`src/rtl/conv_pkg.sv`:
```
// conv_pkg: shared widths and arithmetic helpers for the convolution datapath
package conv_pkg;
  localparam int SAT_W = 64;

  function automatic int clog2(input int v);
    int r;
    r = 0;
    while ((1 << r) < v) r++;
    return r;
  endfunction

  function automatic int acc_width(input int dw, input int cw, input int taps, input int ch);
    return dw + cw + 1 + clog2(taps * ch);
  endfunction

  function automatic int tap_idx(input int r, input int c, input int fs);
    return r * fs + c;
  endfunction

  function automatic logic [SAT_W-1:0] saturate(input logic [SAT_W-1:0] v, input logic sgn, input int out_w);
    logic signed [SAT_W-1:0] x, hi, lo;
    x  = $signed(v);
    hi = sgn ? (64'sd1 <<< (out_w - 1)) - 64'sd1 : (64'sd1 <<< out_w) - 64'sd1;
    lo = sgn ? -(64'sd1 <<< (out_w - 1)) : 64'sd0;
    return (x > hi) ? hi : (x < lo) ? lo : x;
  endfunction
endpackage

```
`src/rtl/conv_adder_tree.sv`:
```
// conv_adder_tree: combinational balanced adder tree over N signed W-bit terms
module conv_adder_tree #(
  parameter int N = 9,
  parameter int W = 21
) (
  input  logic [N*W-1:0] terms,
  output logic [W-1:0]   sum
);
  if (N == 1) begin : g_leaf
    assign sum = terms;
  end else begin : g_split
    localparam int L = N / 2;
    logic [W-1:0] lo, hi;
    conv_adder_tree #(.N(L), .W(W)) u_lo (.terms(terms[L*W-1:0]), .sum(lo));
    conv_adder_tree #(.N(N-L), .W(W)) u_hi (.terms(terms[N*W-1:L*W]), .sum(hi));
    assign sum = lo + hi;
  end
endmodule

```
`src/rtl/conv_mac_pipe.sv`:
```
// conv_mac_pipe: 3-stage multiply/sum/accumulate engine with bias, ReLU and saturation
module conv_mac_pipe
  import conv_pkg::*;
#(
  parameter int FILTER_SIZE = 3,
  parameter int DATA_W      = 8,
  parameter int COEF_W      = 8,
  parameter int CHANNELS    = 1,
  parameter int OUT_W       = 16
) (
  input  logic                                        clk,
  input  logic                                        rst,
  input  logic                                        in_valid,
  output logic                                        in_ready,
  input  logic [FILTER_SIZE*FILTER_SIZE*DATA_W-1:0]   window_in,
  input  logic [CHANNELS*FILTER_SIZE*FILTER_SIZE*COEF_W-1:0] filter_flat,
  input  logic [OUT_W-1:0]                            bias,
  input  logic                                        signed_en,
  input  logic                                        relu_en,
  input  logic                                        flush,
  output logic                                        out_valid,
  input  logic                                        out_ready,
  output logic [OUT_W-1:0]                            result,
  output logic [(CHANNELS > 1 ? clog2(CHANNELS) : 1)-1:0] chan_idx
);
  localparam int TAPS  = FILTER_SIZE * FILTER_SIZE;
  localparam int KW    = TAPS * COEF_W;
  localparam int P_W   = DATA_W + COEF_W + 1;
  localparam int ACC_W = acc_width(DATA_W, COEF_W, TAPS, CHANNELS);
  localparam int FIN_W = (ACC_W > OUT_W ? ACC_W : OUT_W) + 1;
  localparam int CH_W  = CHANNELS > 1 ? clog2(CHANNELS) : 1;

  logic              advance, fire, first_in, last_in, mode_sgn, mode_relu;
  logic [CH_W-1:0]   chan;
  logic              sgn_q, relu_q;
  logic [KW-1:0]     kern;
  logic [TAPS*P_W-1:0]   prod, s1_prod;
  logic              s1_v, s1_first, s1_last, s1_sgn, s1_relu;
  logic [OUT_W-1:0]  s1_bias;
  logic [TAPS*ACC_W-1:0] terms;
  logic [ACC_W-1:0]  tree_sum, s2_sum;
  logic              s2_v, s2_first, s2_last, s2_sgn, s2_relu;
  logic [OUT_W-1:0]  s2_bias;
  logic [ACC_W-1:0]  acc, acc_nxt;
  logic [FIN_W-1:0]  bias_ext, fin, fin_relu;
  logic [OUT_W-1:0]  sat_val;

  // Operands widened by one bit so both modes share one signed multiplier.
  function automatic logic signed [P_W-1:0] mul(input logic [DATA_W-1:0] d, input logic [COEF_W-1:0] k, input logic s);
    logic signed [DATA_W:0] a;
    logic signed [COEF_W:0] b;
    a = $signed({s & d[DATA_W-1], d});
    b = $signed({s & k[COEF_W-1], k});
    return a * b;
  endfunction

  assign advance   = !out_valid || out_ready;
  assign in_ready  = rst && advance && !flush;
  assign fire      = in_valid && in_ready;
  assign first_in  = chan == '0;
  assign last_in   = chan == CH_W'(CHANNELS - 1);
  assign mode_sgn  = first_in ? signed_en : sgn_q;
  assign mode_relu = first_in ? relu_en : relu_q;
  assign chan_idx  = chan;

  // Pick the kernel slice for the channel currently expected.
  always_comb begin
    kern = '0;
    for (int k = 0; k < CHANNELS; k++)
      if (chan == CH_W'(k)) kern = filter_flat[k*KW +: KW];
  end

  for (genvar r = 0; r < FILTER_SIZE; r++) begin : g_row
    for (genvar c = 0; c < FILTER_SIZE; c++) begin : g_col
      localparam int T = tap_idx(r, c, FILTER_SIZE);
      assign prod[T*P_W +: P_W] = mul(window_in[T*DATA_W +: DATA_W], kern[T*COEF_W +: COEF_W], mode_sgn);
    end
  end

  for (genvar i = 0; i < TAPS; i++) begin : g_ext
    assign terms[i*ACC_W +: ACC_W] = ACC_W'($signed(s1_prod[i*P_W +: P_W]));
  end

  conv_adder_tree #(.N(TAPS), .W(ACC_W)) u_tree (.terms(terms), .sum(tree_sum));

  // Final accumulation, bias, ReLU and clamp for the beat leaving stage 2.
  always_comb begin
    acc_nxt  = s2_first ? s2_sum : acc + s2_sum;
    bias_ext = s2_sgn ? FIN_W'($signed(s2_bias)) : FIN_W'(s2_bias);
    fin      = FIN_W'($signed(acc_nxt)) + bias_ext;
    fin_relu = (s2_relu && s2_sgn && fin[FIN_W-1]) ? '0 : fin;
    sat_val  = OUT_W'(saturate(SAT_W'($signed(fin_relu)), s2_sgn, OUT_W));
  end

  // Channel counter and per-pixel mode latch, updated on accepted beats.
  always_ff @(posedge clk or negedge rst) begin
    if (!rst) begin
      chan   <= '0;
      sgn_q  <= 1'b0;
      relu_q <= 1'b0;
    end else if (flush) begin
      chan <= '0;
    end else if (fire) begin
      chan <= last_in ? '0 : chan + 1'b1;
      if (first_in) begin
        sgn_q  <= signed_en;
        relu_q <= relu_en;
      end
    end
  end

  // MUL and SUM pipeline registers; flush drops every in-flight beat.
  always_ff @(posedge clk or negedge rst) begin
    if (!rst) begin
      s1_v <= 1'b0; s1_prod <= '0; s1_first <= 1'b0; s1_last <= 1'b0;
      s1_sgn <= 1'b0; s1_relu <= 1'b0; s1_bias <= '0;
      s2_v <= 1'b0; s2_sum <= '0; s2_first <= 1'b0; s2_last <= 1'b0;
      s2_sgn <= 1'b0; s2_relu <= 1'b0; s2_bias <= '0;
    end else if (flush) begin
      s1_v <= 1'b0;
      s2_v <= 1'b0;
    end else if (advance) begin
      s1_v <= fire; s1_prod <= prod; s1_first <= first_in; s1_last <= last_in;
      s1_sgn <= mode_sgn; s1_relu <= mode_relu; s1_bias <= bias;
      s2_v <= s1_v; s2_sum <= tree_sum; s2_first <= s1_first; s2_last <= s1_last;
      s2_sgn <= s1_sgn; s2_relu <= s1_relu; s2_bias <= s1_bias;
    end
  end

  // Accumulator and output register; a held result survives flush.
  always_ff @(posedge clk or negedge rst) begin
    if (!rst) begin
      acc       <= '0;
      out_valid <= 1'b0;
      result    <= '0;
    end else if (flush) begin
      acc <= '0;
      if (advance) out_valid <= 1'b0;
    end else if (advance) begin
      out_valid <= s2_v && s2_last;
      if (s2_v) acc <= acc_nxt;
      if (s2_v && s2_last) result <= sat_val;
    end
  end
endmodule
```
`config.mk`:
```
export PLATFORM = asap7
export DESIGN_NAME = conv_mac_pipe
export DESIGN_NICKNAME = d
export VERILOG_FILES = /design/src/rtl/conv_pkg.sv /design/src/rtl/conv_adder_tree.sv /design/src/rtl/conv_mac_pipe.sv
export SDC_FILE = /design/constraint.sdc
export NUM_CORES = 2
export LEC_CHECK = 0
export BUFFER_PORTS_ARGS = -buffer_cell BUFx3_ASAP7_75t_R
export CAP_MARGIN = 10
export CORE_ASPECT_RATIO = 0.7
export CORE_MARGIN = 1.5
export CORE_UTILIZATION = 30
export CORNER = TC
export CTS_BUF_LIST = BUFx4_ASAP7_75t_R
export CTS_CLUSTER_DIAMETER = 20
export DETAILED_ROUTE_END_ITERATION = 10
export GPL_TIMING_DRIVEN = 0
export HOLD_SLACK_MARGIN = 6.0
export PLACE_DENSITY = 0.47
export SLEW_MARGIN = 10
export SYNTH_ARGS = -nofsm -noshare
export SYNTH_HDL_FRONTEND = slang
export SYNTH_SLANG_ARGS = --single-unit
export TNS_END_PERCENT = 5
```
`constraint.sdc`:
```
# times in ps, capacitances in fF
create_clock -name clk -period 1720 [get_ports clk]
set_input_delay 344 -clock clk [delete_from_list [all_inputs] [get_ports clk]]
set_output_delay 344 -clock clk [all_outputs]
set_load 1 [all_outputs]
```
# Word level (Yosys, flattened, before mapping)
# Index checks and enable logic that the tools add are counted.
# classes
n_reduce_logical	16
n_bitwise	20
muxes	23
n_mul	9
n_lt_le_gt_ge	2
addsub	11
# op_table
op	n
multiplier 9 x 9 -> 17 bit	9
adder 21 bit	4
2-to-1 mux 21 bit	4
adder 17 x 17 -> 18 bit	4
2-to-1 mux 72 bit	1
less-than comparator 22 x 64 -> 1 bit	1
2-to-1 mux 64 bit	1
2-to-1 mux 16 bit	3
2-to-1 mux 22 bit	2
adder 22 bit	1
greater-than comparator 22 x 17 -> 1 bit	1
adder 17 x 18 -> 19 bit	1
AND 1 bit	18
2-to-1 mux 1 bit	12
logical AND 1 bit	6
AND reduction 2 bit	3
nonzero test 2 bit	3
AND reduction 3 bit	1
zero test 1 bit	2
NOT 1 bit	2
adder 1 bit, second input constant	1
logical OR 1 bit	1
# word_totals
elab_cells	99
register_bits	255
in_bits	167

# Longest topological paths before layout
# depth
word_depth	8
ltp_mapped	33
ltp_nobuf	32

# Modules after synthesis
# Synthesis repeated with hierarchy kept, for this count alone.
# hier_totals
cells_unflattened	6399
area_unflattened_um2	751.657
# by_module_without_submodules
module	instances	area_per_inst_um2	cells_each	seq_area_each_um2
conv_mac_pipe	1	584.731	4970	95.528
conv_adder_tree (u_tree ...)	8	19.144	155	0.000
conv_adder_tree (u_tree.g_split.u_hi.g_split.u_hi.g_split.u_hi.g_split.u_hi ...)	9	1.531	21	0.000

# Worst setup path after synthesis
# OpenSTA, ideal clock, no wires.
# synth_path
kind	input to register
from	input signed_en
to	register s1_prod[84]
path_stages	20
t_arrival_ps	1203.5
setup_time_ps	28.5
slack_ps	488.0
path_cell_list	BUFx2 BUFx2 BUFx2 BUFx2 BUFx2 BUFx2 AND3x1 FAx1 INVx1 FAx1 FAx1 FAx1 XNOR2x2 AO21x1 AND2x2 OAI22x1 MAJx2 MAJx2 OR4x1 OAI21x1
# synth_between
elab_chain_len	3
word_cells_on_any_way	4
# synth_lines
item	line	text
start: declaration	conv_mac_pipe.sv:18	input logic signed_en,
2-to-1 mux 1 bit *	n/a	
AND 1 bit (on tied branches)	conv_mac_pipe.sv:52, conv_mac_pipe.sv:53	
multiplier 9 x 9 -> 17 bit *	conv_mac_pipe.sv:54	return a * b;
end signal: assignment	conv_mac_pipe.sv:123	s1_v <= fire; s1_prod <= prod; s1_first <= first_in; s1_last <= last_in;
end: declaration	conv_mac_pipe.sv:37	logic [TAPS*P_W-1:0] prod, s1_prod;
# Every way passes the cells marked *; elsewhere a longest branch is shown, timed or not.
# A chain may end at the register's enable or synchronous reset.

# Final worst setup path
# Ends and elaborated chain as after synthesis.

==> results.sh <==
export IMPL_status="finished, final reports clean"
export IMPL_worst_path_most_repeated_cell="BUFx2"
export IMPL_first_iter_violations=1147
export IMPL_clkSlewWorstSetupHoldPaths_ps=19
export IMPL_ys_top_cells_by_area="FAx1 18%, DFFASRHQNx1 15%, XNOR2x2 13%, AND2x2 7.9%, INVx1 6.4%"
export IMPL_clock_sinks=252
export IMPL_numCtsBuffers=45
export IMPL_cp_slowest_cell="FAx1"
export IMPL_grt_max_degree=88
export IMPL_synthToLayoutAreaGrowth_pct=7.13
export IMPL_grtUsageTotal_pct=8.69
export IMPL_route_detailed_wl_per_inst_um=2.87
export IMPL_reg2reg_slack_ps=530
export IMPL_tightest_slew_ps=275
export IMPL_min_path_type="reg2reg"
export IMPL_vias=45900
export IMPL_fin_skew_ps=12.4
export IMPL_die_w_um=58.0
export IMPL_root_buffer="BUFx4"
export IMPL_grt_pass1_wl_um=25600
export IMPL_crit_fanout=10
export IMPL_maxSlewViolCount=0
export IMPL_num_rows=142
export IMPL_synthFlopType="DFFASRHQNx1"
export IMPL_crit_type="in2reg"
export IMPL_gr_total_overflow=0
export IMPL_cts_setup_buffers=0
export IMPL_dp_hpwl_um=14500
export IMPL_routed_via_density=7.44
export IMPL_initial_core_util_pct=30.1
export IMPL_period_share_pct=84.0
export IMPL_worstPathArrival_ps=1530
export IMPL_ys_seq_elements=252
export IMPL_drv_cap=0
export IMPL_diodes=0
export IMPL_chipHeight_um=41.5
export IMPL_yosys_area_share_simple_pct=21.0
export IMPL_drc=0
export IMPL_dieArea_mm2=0.00241
export IMPL_syn_cell_area_um2=635
export IMPL_relSlewSlack_pct=14.1
export IMPL_portBuffers=147
export IMPL_yosysSeqAreaShare_pct=15.1
export IMPL_rsz0062_at_grt="no"
export IMPL_path_cells="BUFx3, BUFx2, BUFx2, BUFx2, BUFx2, BUFx2, BUFx2, AND3x1, FAx1, INVx1, FAx1, FAx1, FAx1, XNOR2x2, AO21x1, AND2x2, OAI22x1, MAJx2, MAJx2, OR4x1, OAI21x1"
export IMPL_ios=186
export IMPL_core_area_mm2=0.00211
export IMPL_fmax_mhz=692
export IMPL_nets=6419
export IMPL_netlist_instances=5255
export IMPL_final_layout_size_suffix_gt1_share_pct=42.0
export IMPL_ant_nets=0
export IMPL_synth_top_cell_by_area="FAx1"
export IMPL_synth_distinct_cells=51
export IMPL_grt_pass1_vias=40100
export IMPL_postCtsResizedCells=0
export IMPL_synth_compound_area_share_pct=14.3
export IMPL_fin_setup_tns_ps=0
export IMPL_holdBufCountCts=0
export IMPL_cts_htree_levels=2
export IMPL_period_minus_slack_ps=1445
export IMPL_cp_end_kind="flip-flop"
export IMPL_slowest_delay_ps=173
export IMPL_netlist_area_leader_share_pct=17.7
export IMPL_first_pass_iters=4
export IMPL_syn_area_per_cell_um2=0.121
export IMPL_worstSetupStartpointType="primary input"
export IMPL_synthAdderAreaFrac_pct=23.0
export IMPL_hold_viol=0
export IMPL_setup_viol=0
export IMPL_async_flop_share_pct=100
export IMPL_gp_congestion=0.580
export IMPL_yosys_warnings=1
export IMPL_synth_comb_area_leader="adder cells"
export IMPL_clock_path_buffers=3
export IMPL_wl_um=17700
export IMPL_insertion_delay_ps=113
export IMPL_cts_tree="done"
export IMPL_cp_required_ps=1805
export IMPL_synth_xor_area_share_pct=17.0
-- layout make-up --
cell class,instances,area (um^2)
tap,428,12.5
clock inverter,17,1.11
multi-input combinational,3798,478
inverter,930,40.7
tie,253,11.1
timing repair buffer,150,14.3
sequential,252,95.5
buffer,273,20.8
fill,10400,1430
clock buffer,63,6.43
-- metrics by stage --
step	std cells	hold slack, ps	cell area, um^2	setup slack, ps	util, %
floorplan	5506	54.8	646	488	-
global placement	6081	56.8	671	127	31.9
detailed placement	6084	57.3	672	130	31.9
CTS	6164	56.9	680	255	32.3
global route	6164	59.1	680	212	32.3
finish	6164	56.7	680	275	32.3
-- flip-flops by register name, summed over array words and instances, names as in the netlist, 16 cells and up --
register / count
s2_sum: 21
s1_prod: 153
result: 16
acc: 21
s2_bias: 16
s1_bias: 16
-- critical path: cells and delay by family --
kind,cells,cell delay (ps)
buf+inv,8,441
xor+xnor,1,51
compound gates,3,45
fa+ha+maj,6,459
simple gates,3,108
-- cell families (layout without fill, tap and decap cells) --
group / Yosys count / after routing
DFF: 252 / 252
adders and majority gates: 806 / 806
buffers and inverters: 1203 / 1433
and+or+nand+nor: 1492 / 1492
other: 2 / 253
AOI/OAI and AO/OA: 828 / 828
xor gates and xnor gates: 672 / 672
-- synthesized netlist by cell type (2+ instances only) --
cell type / count
AOI22x1: 25
OR4x1: 23
NAND2x1: 234
INVx1: 930
FAx1: 549
OA21x2: 186
AO21x1: 304
AO22x1: 7
AOI21x1: 74
OA22x2: 15
OR3x1: 102
AOI221x1: 7
NOR3x1: 5
BUFx12f: 2
AND5x1: 5
AO211x2: 6
OR5x1: 4
AND4x1: 39
OR4x2: 3
OR2x2: 85
XNOR2x2: 497
OA211x2: 84
BUFx4f: 2
AO31x2: 5
AND3x1: 168
DFFASRHQNx1: 252
NOR2x1: 227
OAI21x1: 46
BUFx3: 3
AOI211x1: 9
AND2x2: 573
BUFx2: 261
OA31x2: 5
OAI22x1: 21
AO221x1: 14
XOR2x2: 175
NAND3x1: 12
MAJx2: 257
BUFx6f: 5
OA222x2: 2
AO32x1: 16
AND4x2: 7
-- metal layers --
| metal | global-route usage (%) | part of all wire (%) | wire (um) | vias to the layer above |
|---|---|---|---|---|
| M3 | 15.0 | 42 | 7480 | 2368 |
| M5 | 1.04 | 1.8 | 313 | 0 |
| M4 | 2.07 | 8.8 | 1550 | 173 |
| M2 | 24.6 | 47 | 8340 | 27400 |
| M6 | 0 | 0 | 0 | 0 |
| M1 | - | - | - | 16000 |
| M7 | 0 | 0 | 0 | - |
-- worst paths after layout --
check | start | to | cells after the start
worst max-delay path | signed_en | s1_prod[84] | 21
worst min-delay path | result[10] | result[10] | 1
worst max register to register | s2_last | result[13] | 32
worst min register to register | result[10] | result[10] | 1
max in group asynchronous | rst | s1_prod[34] | 4
min in group asynchronous | rst | s2_relu | 2
-- layout by cell type, fill, tap and decap left out, types with 234 or more instances in the layout --
| cell | netlist | routed |
|---|---|---|
| FAx1 | 549 | 549 |
| NAND2x1 | 234 | 234 |
| INVx1 | 930 | 930 |
| MAJx2 | 257 | 257 |
| AO21x1 | 304 | 304 |
| XNOR2x2 | 497 | 497 |
| DFFASRHQNx1 | 252 | 252 |
| BUFx2 | 261 | 261 |
| TIEHIx1 | 1 | 252 |
| AND2x2 | 573 | 573 |
Power is left out: the tool's default activity adds up to more than one toggle a clock period on the data nets, which glitch-free logic cannot reach.
